==> src/rtl/crossing_cmd_queue_pkg.sv <==
// Shared move codes, debounce default and command type for the crossing game input path.
package crossing_pkg;

    localparam int DEB_CYCLES_DEFAULT = 20;

    typedef enum logic [1:0] {
        CMD_CAT   = 2'd0,
        CMD_DOG   = 2'd1,
        CMD_MOUSE = 2'd2,
        CMD_CANOE = 2'd3
    } move_cmd_t;

endpackage

==> src/rtl/crossing_cmd_queue_debounce.sv <==
// Single-button debouncer: counts cycles of raw/level disagreement and emits one press per debounced rise.
module btn_debounce_edge #(
    parameter int DEB_CYCLES = 20
) (
    input  logic clk,
    input  logic rst,
    input  logic raw,
    output logic level,
    output logic press
);

    localparam int CW = $clog2(DEB_CYCLES + 1);

    logic [CW-1:0] cnt;
    logic          level_d;

    always_ff @(posedge clk) begin
        if (rst) begin
            cnt     <= '0;
            level   <= 1'b0;
            level_d <= 1'b0;
            press   <= 1'b0;
        end else begin
            level_d <= level;
            // Compare against the previous level so the pulse lands one edge after the flip.
            press   <= level & ~level_d;
            if (raw == level) begin
                cnt <= '0;
            end else if (cnt == CW'(DEB_CYCLES - 1)) begin
                cnt   <= '0;
                level <= ~level;
            end else begin
                cnt <= cnt + 1'b1;
            end
        end
    end

endmodule

==> src/rtl/crossing_cmd_queue.sv <==
// Debounced move buttons -> priority-encoded commands -> show-ahead FIFO with valid/ready to Main.
// Optional CMD_DROP_CNT_EN adds a saturating dropped-press counter output.
module crossing_cmd_queue
    import crossing_pkg::*;
#(
    parameter int DEB_CYCLES = DEB_CYCLES_DEFAULT,
    parameter int DEPTH      = 4
) (
    input  logic                       clk_1kHz,
    input  logic                       btn_0_out,
    input  logic [3:0]                 btn_raw,
    input  logic                       game_en,
    input  logic                       cmd_ready,
    output logic                       cmd_valid,
    output logic [1:0]                 cmd_code,
    output logic [3:0]                 btn_level,
    output logic [$clog2(DEPTH):0]     fifo_level,
    output logic                       overflow
`ifdef CMD_DROP_CNT_EN
    ,
    output logic [3:0]                 drop_cnt
`endif
);

    localparam int AW = $clog2(DEPTH);
    localparam int LW = AW + 1;

    logic [3:0]    press;
    logic          push;
    logic          pop;
    logic          full;
    logic          do_push;
    logic          drop;
    move_cmd_t     new_cmd;
    move_cmd_t     mem [DEPTH];
    logic [AW-1:0] wr_ptr;
    logic [AW-1:0] rd_ptr;
    logic [LW-1:0] count;

    for (genvar i = 0; i < 4; i++) begin : g_btn
        btn_debounce_edge #(
            .DEB_CYCLES(DEB_CYCLES)
        ) u_deb (
            .clk   (clk_1kHz),
            .rst   (btn_0_out),
            .raw   (btn_raw[i]),
            .level (btn_level[i]),
            .press (press[i])
        );
    end

    always_comb begin
        new_cmd = CMD_CANOE;
        if (press[3])      new_cmd = CMD_CAT;
        else if (press[2]) new_cmd = CMD_DOG;
        else if (press[1]) new_cmd = CMD_MOUSE;
    end

    assign cmd_valid  = (count != '0);
    assign cmd_code   = cmd_valid ? mem[rd_ptr] : CMD_CAT;
    assign fifo_level = count;
    assign full       = (count == LW'(DEPTH));
    assign push       = game_en & (|press);
    assign pop        = cmd_valid & cmd_ready;
    assign do_push    = push & (~full | pop);
    assign drop       = push & full & ~pop;

    always_ff @(posedge clk_1kHz) begin
        if (btn_0_out || !game_en) begin
            wr_ptr   <= '0;
            rd_ptr   <= '0;
            count    <= '0;
            overflow <= 1'b0;
        end else begin
            overflow <= drop;
            if (do_push) wr_ptr <= wr_ptr + 1'b1;
            if (pop)     rd_ptr <= rd_ptr + 1'b1;
            case ({do_push, pop})
                2'b10:   count <= count + 1'b1;
                2'b01:   count <= count - 1'b1;
                default: count <= count;
            endcase
        end
    end

    // Storage needs no reset: cmd_code is masked whenever the FIFO is empty.
    always_ff @(posedge clk_1kHz) begin
        if (!btn_0_out && do_push) mem[wr_ptr] <= new_cmd;
    end

`ifdef CMD_DROP_CNT_EN
    always_ff @(posedge clk_1kHz) begin
        if (btn_0_out || !game_en) begin
            drop_cnt <= '0;
        end else if (drop && drop_cnt != 4'd15) begin
            drop_cnt <= drop_cnt + 1'b1;
        end
    end
`endif

endmodule

==> config.mk <==
export PLATFORM = ihp-sg13g2
export DESIGN_NAME = crossing_cmd_queue
export DESIGN_NICKNAME = d
export VERILOG_FILES = /design/src/rtl/crossing_cmd_queue_pkg.sv /design/src/rtl/crossing_cmd_queue_debounce.sv /design/src/rtl/crossing_cmd_queue.sv
export SDC_FILE = /design/constraint.sdc
export NUM_CORES = 1
export LEC_CHECK = 0
export ABC_CLOCK_PERIOD_IN_PS = 3000
export BUFFER_PORTS_ARGS = -buffer_cell sg13g2_buf_4
export CORE_AREA = 18 18 146 149
export CTS_CLUSTER_DIAMETER = 50
export DETAILED_ROUTE_END_ITERATION = 16
export DIE_AREA = 0 0 164 167
export GPL_TIMING_DRIVEN = 1
export PLACE_DENSITY = 0.5
export SYNTH_ARGS = -nofsm -noshare
export SYNTH_HDL_FRONTEND = slang
export SYNTH_HIERARCHICAL = 1
export SYNTH_SLANG_ARGS = --single-unit
==> constraint.sdc <==
create_clock -name clk_1kHz -period 3 [get_ports clk_1kHz]
set_clock_uncertainty 0.1 [all_clocks]
set_input_delay 0.15 -clock clk_1kHz [delete_from_list [all_inputs] [get_ports clk_1kHz]]
set_output_delay 0.15 -clock clk_1kHz [all_outputs]
set_load 0.005 [all_outputs]
After elaboration in Yosys (flattened, before gate mapping)

Memories as Yosys holds them, arrays and structs flattened. A register that Yosys moved wholly into a read port is not among the register bits.
Index checks and enable logic that the tools add are counted.

Word-level logic and storage cells: 88
Memory bits (writable): 8
Flip-flop bits (word level): 40
Input bits: 8
Output and inout bits: 11
Memories: 1

Reduce and logical (&&, ||, !) cells: 15
$add $sub $neg: 8
Bitwise operators: 24
Equal/unequal tests: 11
Mux-type cells: 9

Memory list:

| memory | depth | width | read ports | clocked after Yosys merged registers in | wr ports | line                     | source |
|---|---|---|---|---|---|---|---|
| mem    | 4     | 2     | 1          | 1                                       | 1        | crossing_cmd_queue.sv:35 | `move_cmd_t mem [DEPTH];` |

Operators with widths:

| kind                                                                   | number |
|---|---|
| 5-bit by 1-bit adder with 5-bit output (second input constant)         | 4 |
| 5-bit equality test (second input constant)                            | 4 |
| 1-bit inverter                                                         | 14 |
| 3-bit OR reduction                                                     | 4 |
| 2-bit 2-to-1 mux                                                       | 5 |
| 1-bit bitwise AND                                                      | 9 |
| 2-bit AND reduction                                                    | 4 |
| 3-bit case mux with 2 select lines                                     | 1 |
| 2-bit by 1-bit adder with 2-bit output (second input constant)         | 2 |
| 1-bit equality test                                                    | 4 |
| 4-bit OR reduction                                                     | 1 |
| 3-bit by 1-bit adder with 3-bit output (second input constant)         | 1 |
| 3-bit equality test (second input constant)                            | 1 |
| 1-bit 2-to-1 mux                                                       | 3 |
| 3-bit nonzero test                                                     | 1 |
| 3-bit by 1-bit subtractor with 3-bit output (second input constant)    | 1 |
| 2-bit by 1-bit equality test with 1-bit output (second input constant) | 1 |
| 2-bit equality test (second input constant)                            | 1 |
| 1-bit zero test                                                        | 2 |
| 2-bit nonzero test                                                     | 1 |
| 1-bit logical AND                                                      | 1 |
| 1-bit logical OR                                                       | 1 |
| 1-bit OR                                                               | 1 |

Longest topological paths before layout

Gate-level depths: netlist of run 1.

Depth in word-level cells: 7
Mapped depth: 5
Depth with buffers taken out: 4

Modules after synthesis

Netlist of run 1, hierarchy kept.

By module, submodules not included:

| module             | seq. area each (sq um) | times used | area each (sq um) | cells an instance |
|---|---|---|---|---|
| btn_debounce_edge  | 391.9                  | 4          | 707.6             | 38 |
| crossing_cmd_queue | 881.8                  | 1          | 1,671.0           | 88 |

Worst setup path before layout of run 1

Ideal clock, no wire load.

Path type: register to register
Start point: register count[0], in the netlist fifo_level[0]
End point: memory mem[1][0] (netlist bit)
Arrival: 0.858 ns
Cell stages (with the launch flop): 6
Library setup time: 0.118 ns
Required time: 2.782 ns
Period minus slack after synthesis: 1.076 ns
Slack: 1.924 ns
Path buffers: 1
Path through: dfrbpq_1 > nor2_2 > a221oi_1 > buf_2 > nand3_1 > mux2_1

Cells in the longest elaborated chain, start to end: 7
Elaborated cells between the ends (all ways): 9
Those cells by class: 1 x eq/ne; 2 x mux; 4 x bitwise; 2 x reduce/logical

Ends and longest elaborated chain:

| item                                                      | line                                               | source |
|---|---|---|
| from (decl)                                               | crossing_cmd_queue.sv:38                           | `logic [LW-1:0] count;` |
| from (signal assigned)                                    | crossing_cmd_queue.sv:79                           | `2'b10: count <= count + 1'b1;` |
| from (signal assigned)                                    | crossing_cmd_queue.sv:80                           | `2'b01: count <= count - 1'b1;` |
| from (signal assigned)                                    | crossing_cmd_queue.sv:81                           | `default: count <= count;` |
| 3-bit nonzero test or 3-bit equality test (tied branches) | crossing_cmd_queue.sv:59, crossing_cmd_queue.sv:62 |  |
| 1-bit bitwise AND or 1-bit inverter (tied branches)       | crossing_cmd_queue.sv:64, crossing_cmd_queue.sv:65 |  |
| 1-bit OR (*)                                              | crossing_cmd_queue.sv:65                           | `assign do_push = push & (~full \| pop);` |
| 1-bit bitwise AND (*)                                     | crossing_cmd_queue.sv:65                           |  |
| 1-bit logical AND (*)                                     | crossing_cmd_queue.sv:88                           | `if (!btn_0_out && do_push) mem[wr_ptr] <= new_cmd;` |
| 1-bit 2-to-1 mux (*)                                      | crossing_cmd_queue.sv:88                           |  |
| 1-bit 2-to-1 mux (not written as such) (*)                | crossing_cmd_queue.sv:88                           |  |
| to (decl)                                                 | crossing_cmd_queue.sv:35                           |  |

Mark *: on every way between the ends. The rest lies on a longest branch, timed or not.

Final worst setup path of run 1

Ends and elaborated chain as after synthesis.

==> results of run 1 <==
## registers in the layout (all words and copies together) (netlist names), named ones only
signal / flops
rd_ptr: 2
g_btn.u_deb/cnt: 20
fifo_level: 3
mem: 8
g_btn.u_deb/level_d: 4
wr_ptr: 2
g_btn.u_deb/level: 4
overflow: 1
g_btn.u_deb/press: 4
## kinds of logic after synthesis
| kind of cell | Yosys count |
|---|---|
| AOI/OAI and AO/OA | 24 |
| other | 5 |
| xor gates and xnor gates | 15 |
| muxes | 14 |
| buffers and inverters | 7 |
| and+or+nand+nor | 125 |
| DFF | 50 |
## area by class of cell
| cell class | instances | area share, % |
|---|---|---|
| Clock inverter | 6 | 0.621 |
| Clock buffer | 9 | 2.48 |
| Inverter | 5 | 0.518 |
| Multi-Input combinational cell | 178 | 37.5 |
| Sequential cell | 50 | 46.6 |
| Tie cell | 50 | 6.90 |
| Timing Repair Buffer | 21 | 5.38 |
## cell usage in the layout (no fill, tap or decap), types with 5 or more instances in the layout
cell type | Yosys | layout
buf_4 | 0 | 27
nand2b_1 | 26 | 26
xnor2_1 | 5 | 5
a21oi_1 | 7 | 7
dfrbpq_1 | 50 | 50
inv_1 | 5 | 11
nand3_1 | 11 | 11
and2_1 | 10 | 10
nor2_1 | 21 | 21
nand3b_1 | 5 | 5
a221oi_1 | 6 | 6
mux2_1 | 12 | 12
nand2_1 | 9 | 9
xor2_1 | 10 | 10
a21o_1 | 5 | 5
nor2b_1 | 20 | 20
tiehi | 5 | 50
o21ai_1 | 5 | 5
## metal layers
metal	vias to the layer above	GRT usage, %
Metal1	961	-
Metal2	690	7.92
Metal3	2	5.60
Metal4	0	0
Metal5	-	0
## power by group through the flow
stage | registers (mW) | logic, mW | clock network (mW)
6_report | 0.907 | 0.0343 | 0.265
3_3_place_gp | 0.920 | 0.0339 | 0
4_1_cts | 0.906 | 0.0339 | 0.280
5_1_grt | 0.906 | 0.0397 | 0.306
3_5_place_dp | 0.920 | 0.0338 | 0
2_1_floorplan | 0.920 | 0.0205 | 0
## critical path: cells and delay by family, from the launching register on
family | cells | cell delay (ps)
mux | 1 | 180
flops | 1 | 270
simple gates | 2 | 350
compound gates | 1 | 400
## metrics by stage
step	area (sq um)	hold slack (ps)	power, mW	setup WS, ps
3_3_place_gp	5090	119	0.954	1640
2_1_floorplan	4830	114	0.940	1920
6_report	5260	54.9	1.21	1590
5_1_grt	5260	31.7	1.25	1470
4_1_cts	5260	37.1	1.22	1600
3_5_place_dp	5090	119	0.954	1620
## path summary, 6_finish.rpt
path                                                         from                              end  slack (ps)  cells after the start
worst max-delay path                   fifo_level[0]$_SDFFE_PP0P_              mem[1][0]$_DFFE_PP_        1590                      4
worst min-delay path                                    cmd_ready              overflow$_SDFF_PP0_          50                      4
worst min register to register  g_btn[0].u_deb/level_d$_SDFF_PP0_  g_btn[0].u_deb/press$_SDFF_PP0_         130                      1
worst max register to register         fifo_level[0]$_SDFFE_PP0P_              mem[1][0]$_DFFE_PP_        1590                      4
==> qor.csv, run 1 <==
stage,metric,value,unit
status,status,completed,
global_route,total congestion overflow,0,
floorplan,I/O pin count,19,
yosys,"Seq/Total Area, Yosys",54.4,%
clock_network,Sinks on Clock Net,50,
clock_network,cts repair resizes,0,
sta,"Hold Vio Cnt, Final",0,
yosys,Ys Warns,7,
route,Metal2 wire length,3.36,mm
worst_setup_path,Worst Path Arrival,1420,ps
worst_setup_path,Worst setup EP type,register,
yosys,Syn Area/Cell,18.8,sq um
worst_setup_path,"Critical Path, Cell by Cell",nor2_2 > a221oi_1 > nand3_1 > mux2_1,
pwr,Internal Power,1.03,mW
clock_network,Clock Path Buffers,2,
layout,area occupied by multi-input gates,1970,sq um
global_route,largest net degree at the start of global routing,9,
yosys,top cell type's share of synthesized area,54.4,%
placement,GP Congestion,0.464,
clock_network,H-tree Lvls,3,
yosys,mux cell area share after synthesis,6.53,%
yosys,largest family of logic cells by synthesized area,simple AND/OR/NAND/NOR gates,
yosys,Synth cell types,30,
layout,Final #Nets,323,
sta,final worst path period share,46.9,%
clock_network,clock latency at the later pin of the worst-skew pair,230,ps
yosys,Post-synth top cells,"dfrbpq_1 (50), nand2b_1 (26), nor2_1 (21)",
layout,Antenna Cells,0,
route,Final ANT Viol Nets,0,
global_route,initial antenna violation count,0,
floorplan,tap cells,0,
pwr,combinational power share,2.8,%
clock_network,CTS tree,done,
yosys,Synth Instances,240,
placement,Placed Cells,304,
pwr,P_sw,172,uW
sta,fmax,711,MHz
pwr,PD cells,230,nW/um^2
pwr,Pleak,709,nW
route,top layer used by detailed routing,Metal4,
floorplan,die area,27400,sq um
yosys,synthesized area,4500,sq um
sta,setup_tns,0,ps
job,max-cap violations,0,
worst_setup_path,Critical Path RT,3020,ps
layout,post-layout util,32.0,%
sta,fin crit period,1410,ps
pwr,Max VDD drop,3.16,mV
sta,RSZ-0062 raised after global routing,no,
route,WL final,6.11,mm
sta,Slew @ Worst Pin,450,ps
route,DR pass1 iterations,4,
sta,Final Max Slew Viols,0,
clock_network,Post-CTS Hold Buffers,0,
route,DR vias/cell,5.18,
pwr,sequential share of power,75.2,%
route,DRC,0,
placement,DP Wirelength,4.63,mm
layout,Finished Layout Cells,319,
yosys,"count leader, synth",dfrbpq_1,
sta,endpoints failing setup,0,
clock_network,post-CTS setup buffer count,0,
worst_setup_path,CP max-delay cell,a221oi_1,
yosys,simple-gate share of the synthesized area,26.4,%
yosys,xor/xnor cell area share of the yosys netlist,4.84,%
floorplan,width of the die,164,um
floorplan,Die H,167,um
global_route,first-pass GRT wire length,10.3,mm
route,Vias,1653,
placement,I/O Buffers,18,
pwr,clock share of power,22.0,%
yosys,top_reg_cell synth,dfrbpq_1,
clock_network,Worst-path clk slew,50,ps
floorplan,cell row count,34,
route,Metal3 wire len,2.74,mm
layout,FF+latch area,2450,sq um
layout,Area Growth Syn to Fin,16.8,%
yosys,"area leader, netlist",dfrbpq_1,
floorplan,core area,16400,sq um
global_route,GRT Total Usage,3.33,%
sta,max-fanout violation count,0,
layout,# fillers,1098,
worst_setup_path,Setup crit start kind,register,
layout,share of cells above drive strength 1,12.9,%
global_route,vias in the first global route,1801,
yosys,post-synthesis compound-gate area fraction,6.00,%
route,DR WL/cell,19.2,um
min_path,HP Class,primary input to register,
sta,Slew headroom,82.1,%
clock_network,total CTS buffers,9,
yosys,Synth area leaders,"dfrbpq_1 (54%), nand2b_1 (5.2%), mux2_1 (4.8%)",
yosys,Seq cells post-synth,50,
worst_setup_path,Worst path max stage delay,400,ps
route,Iter 0 DRT Violations,68,
worst_setup_path,Crit Path Class,register to register,
route,routed wl Metal4,2,um
pwr,sw frac,14.3,%
clock_network,root buf cell,buf_4,
floorplan,initial core utilization,27.4,%
worst_setup_path,critical path peak fanout,8,
No activity file was read; power rests on OpenSTA's default activity.
==> run 2: changes to the inputs <==
--- a/config.mk
+++ b/config.mk
@@ -5,7 +5,7 @@
 export SDC_FILE = /design/constraint.sdc
 export NUM_CORES = 1
 export LEC_CHECK = 0
-export ABC_CLOCK_PERIOD_IN_PS = 3000
+export ABC_CLOCK_PERIOD_IN_PS = 1300
 export BUFFER_PORTS_ARGS = -buffer_cell sg13g2_buf_4
 export CORE_AREA = 18 18 146 149
 export CTS_CLUSTER_DIAMETER = 50
==> constraint.sdc (replaced) <==
create_clock -name clk_1kHz -period 1.3 [get_ports clk_1kHz]
set_clock_uncertainty 0.1 [all_clocks]
set_input_delay 0.065 -clock clk_1kHz [delete_from_list [all_inputs] [get_ports clk_1kHz]]
set_output_delay 0.065 -clock clk_1kHz [all_outputs]
set_load 0.005 [all_outputs]
==> run 2 against run 1 <==
  * Die area unchanged
  * Critical path depth is 2 higher
  * Cell count grew 3.8%
  * Highest routed layer unchanged
==> qor.csv, run 2 (synthesis gave the netlist of run 1 again) <==
stage,metric,value,unit,change
worst_setup_path,"delay-heaviest family, CP",buffers and inverters,,
layout,biggest regs,"g_btn.u_deb/cnt x20, mem x8",,
sta,final worst path period share,94.9,%,
clock_network,H-tree Lvls,3,,unchanged
global_route,first-pass GRT wire length,10.7,mm,+3.2%
global_route,largest net degree at the start of global routing,9,,unchanged
sta,fmax,811,MHz,
route,DR vias/cell,5.30,,+2.3%
layout,share of cells above drive strength 1,12.4,%,-0.47 points
clock_network,CTS tree,done,,
sta,"Hold Vio Cnt, Final",0,,unchanged
pwr,PD cells,519,nW/um^2,+130%
sta,setup_tns,0,ps,unchanged
route,Iter 0 DRT Violations,71,,+4.4%
min_path,HP Class,primary input to register,,
global_route,initial antenna violation count,0,,unchanged
floorplan,core area,16400,sq um,unchanged
sta,RSZ-0062 raised after global routing,no,,
min_path,Hold Crit Depth,3,,-1
layout,Antenna Cells,0,,unchanged
route,DR pass1 iterations,4,,unchanged
floorplan,initial core utilization,27.4,%,unchanged
worst_setup_path,reg2reg path depth,4,,unchanged
route,Vias,1754,,+6.1%
layout,Final #Nets,335,,+3.7%
floorplan,die area,27400,sq um,unchanged
worst_setup_path,Setup crit start kind,primary input,,
worst_setup_path,CP bufs+invs,3,,+3
worst_setup_path,Critical Path RT,1320,ps,-1700 ps
floorplan,I/O pin count,19,,unchanged
clock_network,clock latency at the later pin of the worst-skew pair,230,ps,about the same
layout,# fillers,1072,,-2.4%
worst_setup_path,WP depth,6,,+2
clock_network,root buf cell,buf_4,,
clock_network,Worst-path clk slew,50,ps,about the same
worst_setup_path,CP max-delay cell,dlygate4sd3_1,,
sta,Final Max Slew Viols,0,,unchanged
worst_setup_path,"Critical Path, Cell by Cell",dlygate4sd3_1 > buf_4 > nor2b_1 > nand3_1 > nor2_1 > dlygate4sd3_1,,
layout,post-layout util,33.0,%,+0.92 points
worst_setup_path,critical path peak fanout,6,,-2
layout,FF+latch area,2450,sq um,unchanged
route,WL final,6.23,mm,+2.0%
floorplan,width of the die,164,um,unchanged
clock_network,Clock Path Buffers,2,,unchanged
pwr,Max VDD drop,4.06,mV,+28%
sta,fin crit period,1230,ps,
sta,Slew headroom,88.3,%,+6.2 points
route,DRC,0,,unchanged
layout,number of flip-flops in the largest register,20,,unchanged
clock_network,total CTS buffers,9,,unchanged
placement,GP Congestion,0.463,,-0.15%
layout,Area Growth Syn to Fin,20.2,%,
worst_setup_path,Crit path top cell by count,dlygate4sd3_1,,
layout,area occupied by multi-input gates,1970,sq um,unchanged
clock_network,Sinks on Clock Net,50,,unchanged
floorplan,cell row count,34,,unchanged
floorplan,tap cells,0,,unchanged
worst_setup_path,Worst path max stage delay,370,ps,-30 ps
placement,DP Wirelength,4.70,mm,+1.4%
layout,"commonest cells after routing, fill and taps aside","dfrbpq_1 (50), tiehi (50), buf_4 (27)",,
sta,endpoints failing setup,0,,unchanged
worst_setup_path,Crit Path Class,primary input to register,,
global_route,total congestion overflow,0,,unchanged
route,DR WL/cell,18.8,um,-1.7%
clock_network,cts repair resizes,0,,unchanged
sta,Slew @ Worst Pin,293,ps,-156 ps
global_route,vias in the first global route,1855,,+3.0%
status,status,completed,,
floorplan,Die H,167,um,unchanged
route,Final ANT Viol Nets,0,,unchanged
sta,max-fanout violation count,0,,unchanged
layout,Top reg by flops,g_btn.u_deb/cnt,,
job,max-cap violations,0,,unchanged
clock_network,post-CTS setup buffer count,0,,unchanged
sta,WHS,21.1,ps,-33.9 ps
pwr,Pleak,708,nW,-0.14%
clock_network,Post-CTS Hold Buffers,7,,+7
worst_setup_path,Worst Path Arrival,1250,ps,-170 ps
worst_setup_path,Worst setup EP type,register,,
placement,I/O Buffers,18,,unchanged
global_route,GRT Total Usage,3.38,%,+0.054 points
-- run 2: cell types whose count changed in the layout (fill, tap and decap cells not counted) --
| cell | previous run | this run |
|---|---|---|
| buf_1 | 3 | 8 |
| dlygate4sd3_1 | 0 | 7 |
-- run 2: final cells by class --
| type | count | area share [%] |
|---|---|---|
| clock inverters | 6 | 0.604 |
| clock buffers | 9 | 2.42 |
| inverters | 5 | 0.503 |
| tie cells | 50 | 6.71 |
| repair buffers | 33 | 8.02 |
| flip-flops and latches | 50 | 45.3 |
| multi-input cells | 178 | 36.5 |
-- run 2: per-stage QoR --
stage	std cells	total power, mW	setup slack [ps]	instance area [sq um]
2_1_floorplan	285	2.17	224	4830
3_3_place_gp	309	2.20	171	5130
3_5_place_dp	309	2.20	133	5130
4_1_cts	331	2.85	69.5	5410
5_1_grt	331	2.92	3.74	5410
6_report	331	2.81	66.2	5410
-- run 2: routing by layer --
layer   vias to the layer above  GRT usage (%)  routed length (um)
Metal1                      986              -                   -
Metal4                        0              0                  31
Metal3                        9           5.69                2810
Metal5                        -              0                   0
Metal2                      759           8.05                3390
-- run 2: worst register-to-register path: stages, from the launching register on --
cell and delay, ps:
dfrbpq_1 200, or4_1 250, nand2_1 120, nor2_1 60
dlygate4sd3_1 370
-- run 2: path summary, 6_finish.rpt --
kind | from | endpoint | slack [ps]
worst min-delay path | btn_0_out | wr_ptr[0]$_SDFFE_PP0P_ | 20
worst max-delay path | game_en | overflow$_SDFF_PP0_ | 70
worst min register to register | g_btn[0].u_deb/level_d$_SDFF_PP0_ | g_btn[0].u_deb/press$_SDFF_PP0_ | 130
worst max register to register | g_btn[2].u_deb/press$_SDFF_PP0_ | overflow$_SDFF_PP0_ | 90
-- run 2: report_power, final --
group | switching [mW] | internal (mW) | total (mW)
clock | 0.353 | 0.270 | 0.624
combinational | 0.0485 | 0.0420 | 0.0905
sequential | 0.00900 | 2.08 | 2.09
==> run 3: changes to the inputs <==
--- a/config.mk
+++ b/config.mk
@@ -5,14 +5,15 @@
 export SDC_FILE = /design/constraint.sdc
 export NUM_CORES = 1
 export LEC_CHECK = 0
-export ABC_CLOCK_PERIOD_IN_PS = 1300
+export ABC_CLOCK_PERIOD_IN_PS = 1100
 export BUFFER_PORTS_ARGS = -buffer_cell sg13g2_buf_4
 export CORE_AREA = 18 18 146 149
 export CTS_CLUSTER_DIAMETER = 50
 export DETAILED_ROUTE_END_ITERATION = 16
 export DIE_AREA = 0 0 164 167
 export GPL_TIMING_DRIVEN = 1
-export PLACE_DENSITY = 0.5
+export PLACE_DENSITY = 0.52
+export RECOVER_POWER = 100
 export SYNTH_ARGS = -nofsm -noshare
 export SYNTH_HDL_FRONTEND = slang
 export SYNTH_HIERARCHICAL = 1
==> constraint.sdc (replaced) <==
create_clock -name clk_1kHz -period 1.1 [get_ports clk_1kHz]
set_clock_uncertainty 0.1 [all_clocks]
set_input_delay 0.055 -clock clk_1kHz [delete_from_list [all_inputs] [get_ports clk_1kHz]]
set_output_delay 0.055 -clock clk_1kHz [all_outputs]
set_load 0.005 [all_outputs]
==> run 3 against run 2 <==
  * The run now ends with negative setup slack unresolved
  * Global-route usage is essentially flat
  * Cell count increased by 5.4%
  * Clock-buffer cell count stayed put
  * Cell area grew 3.3%
  * Register-to-register slack worse by 110 ps
  * Worst hold slack lost 2.5 ps
  * Setup slack lost 91 ps
  * Die area did not move
  * Routed wire length increased by 4.2%
  * Critical path type is now register to register
==> qor.csv, run 3 (synthesis gave the netlist of run 1 again) <==
stage,metric,value,unit,change
worst_setup_path,"Critical Path, Cell by Cell",nor2b_1 > a221oi_1 > buf_2 > nand3_1 > mux2_1,,
worst_setup_path,CP max-delay cell,a221oi_1,,
floorplan,core area,16400,sq um,unchanged
floorplan,Die H,167,um,unchanged
layout,most common library cell in the layout ignoring fill and taps,tiehi,,
layout,"commonest cells after routing, fill and taps aside","tiehi (50), dfrbpq_1 (47), nand2b_1 (28)",,
placement,placed inst area,5190,sq um,+1.2%
clock_network,Sinks on Clock Net,50,,unchanged
pwr,sw frac,14.0,%,-0.64 points
floorplan,I/O pin count,19,,unchanged
route,Vias,1764,,+0.57%
global_route,vias in the first global route,1876,,+1.1%
route,DR WL/cell,18.6,um,-1.2%
sta,PnR worst setup slack,-24.3,ps,-90.6 ps
worst_setup_path,Setup crit start kind,register,,
worst_setup_path,Setup crit start,fifo_level[2]$_SDFFE_PP0P_,,
layout,post-layout instance area,5590,sq um,+3.3%
global_route,GRT Total Usage,3.43,%,+0.043 points
worst_setup_path,R2R Setup Slk,-20,ps,-110 ps
pwr,Pwr Total,3.30,mW,+18%
layout,Top reg by flops,g_btn.u_deb/cnt,,
worst_setup_path,CP bufs+invs,1,,-2
layout,Final #Nets,353,,+5.4%
status,failing checks,negative setup slack,,
sta,final worst path period share,102,%,
floorplan,cell row count,34,,unchanged
route,Final ANT Viol Nets,0,,unchanged
min_path,HP Class,primary input to register,,
worst_setup_path,Worst path max stage delay,200,ps,-170 ps
clock_network,H-tree Lvls,3,,unchanged
floorplan,width of the die,164,um,unchanged
layout,biggest regs,"g_btn.u_deb/cnt x20, mem x8",,
pwr,Max VDD drop,6.69,mV,+65%
layout,post-layout util,34.1,%,+1.1 points
layout,share of cells above drive strength 1,13.2,%,+0.79 points
worst_setup_path,Critical Path RT,1120,ps,-200 ps
status,status,"finished, violations left",,
global_route,first-pass GRT wire length,10.9,mm,+2.0%
floorplan,die area,27400,sq um,unchanged
sta,setup_tns,-83.9,ps,-83.9 ps
layout,Area Growth Syn to Fin,24.1,%,
worst_setup_path,reg2reg end,mem[3][1]$_DFFE_PP_,,
floorplan,tap cells,0,,unchanged
floorplan,initial core utilization,27.4,%,unchanged
layout,FF+latch area,2450,sq um,+0.22%
pwr,combinational power share,3.6,%,+0.4 points
pwr,Internal Power,2.84,mW,+19%
layout,# fillers,1087,,+1.4%
clock_network,CTS tree,done,,
route,DRC,0,,unchanged
sta,endpoints failing setup,4,,+4
worst_setup_path,reg2reg start,fifo_level[2]$_SDFFE_PP0P_,,
sta,fin crit period,1120,ps,
sta,"Hold Vio Cnt, Final",0,,unchanged
min_path,hold-critical path endpoint,fifo_level[0]$_SDFFE_PP0P_,,
sta,max-fanout violation count,0,,unchanged
sta,WHS,18.5,ps,-2.52 ps
pwr,sequential share of power,74.9,%,+0.3 points
clock_network,clock latency at the later pin of the worst-skew pair,230,ps,about the same
placement,GP Congestion,0.446,,-3.8%
route,Iter 0 DRT Violations,73,,+2.8%
route,DR vias/cell,5.05,,-4.6%
pwr,PD cells,591,nW/um^2,+14%
sta,Final Max Slew Viols,0,,unchanged
layout,Antenna Cells,0,,unchanged
clock_network,Clock Path Buffers,2,,unchanged
worst_setup_path,reg2reg path depth,5,,+1
clock_network,Worst-path clk slew,50,ps,about the same
min_path,critical hold path startpoint,cmd_ready,,
worst_setup_path,Crit Path Class,register to register,,
layout,number of flip-flops in the largest register,20,,unchanged
job,max-cap violations,0,,unchanged
min_path,Hold Crit Depth,3,,unchanged
sta,RSZ-0062 raised after global routing,yes,,
worst_setup_path,"delay-heaviest family, CP",simple AND/OR/NAND/NOR gates,,
pwr,Pleak,694,nW,-2.0%
route,WL final,6.49,mm,+4.2%
pwr,P_sw,462,uW,+13%
layout,area occupied by multi-input gates,1970,sq um,-0.18%
placement,DP Wirelength,4.77,mm,+1.5%
clock_network,root buf cell,buf_4,,
placement,I/O Buffers,18,,unchanged
pwr,clock share of power,21.5,%,-0.7 points
worst_setup_path,Worst setup EP type,register,,
worst_setup_path,critical path peak fanout,4,,-2
global_route,initial antenna violation count,0,,unchanged
global_route,largest net degree at the start of global routing,9,,unchanged
worst_setup_path,Worst Path Arrival,1140,ps,-110 ps
sta,fmax,889,MHz,
route,DR pass1 iterations,4,,unchanged
global_route,total congestion overflow,0,,unchanged
sta,Slew @ Worst Pin,215,ps,-78.5 ps
clock_network,total CTS buffers,9,,unchanged
sta,Slew headroom,91.4,%,+3.1 points
-- run 3: cell types whose count changed in the layout (fill, tap and decap cells not counted), sizes merged --
cell and change:
dlygate4sd3 +2, buf +11, dlygate4sd2 +5
-- run 3: cell type report --
type	count	area share, %
Tie cell	50	6.49
Multi-Input combinational cell	178	35.2
Timing Repair Buffer	51	10.9
Inverter	5	0.487
Clock inverter	6	0.584
Clock buffer	9	2.34
Sequential cell	50	43.9
-- run 3: how the worst max path moves through the flow --
stage | to | slack (ps) | cells after the start
after global routing | mem[2][0]$_DFFE_PP_ | -80 | 5
after CTS | mem[2][1]$_DFFE_PP_ | -10 | 5
after global placement | mem[3][0]$_DFFE_PP_ | 10 | 5
after detailed placement | mem[2][1]$_DFFE_PP_ | -20 | 5
after floorplan | mem[1][0]$_DFFE_PP_ | 20 | 5
final | mem[3][1]$_DFFE_PP_ | -20 | 5
-- run 3: what timing repair did --
action,CTS,global route
gates resized for setup,10,3
hold endpoints to repair,14,0
setup buffers,9,2
endpoints found under the setup margin,8,17
pin swaps,8,10
hold buffers,9,0
-- run 3: metal layers --
layer	wire length, um	up-vias	part of all wire (%)	track usage (%)
Metal1	-	1018	-	-
Metal2	3850	726	59	8.97
Metal5	0	-	0	0
Metal3	2560	20	39	5.12
Metal4	75	0	1.2	0
-- run 3: through the flow --
step / setup slack, ps / cells
after floorplan: 23.8 / 285
after global placement: 11.0 / 317
after detailed placement: -17.8 / 317
after CTS: -11.9 / 350
after global routing: -83.7 / 349
final: -24.3 / 349
-- run 3: power by group through the flow --
stage                     Combinational (mW)  Sequential (mW)  Clock (mW)
after floorplan                       0.0560             2.51           0
after CTS                              0.117             2.47       0.762
final                                  0.118             2.47       0.710
after global placement                0.0943             2.51           0
after detailed placement              0.0948             2.51           0
after global routing                   0.132             2.47       0.832
-- run 3: tightest hold or removal path, cell delays in order --
cell and delay (ps):
buf_4 70, nand4_1 40, nand4_1 120
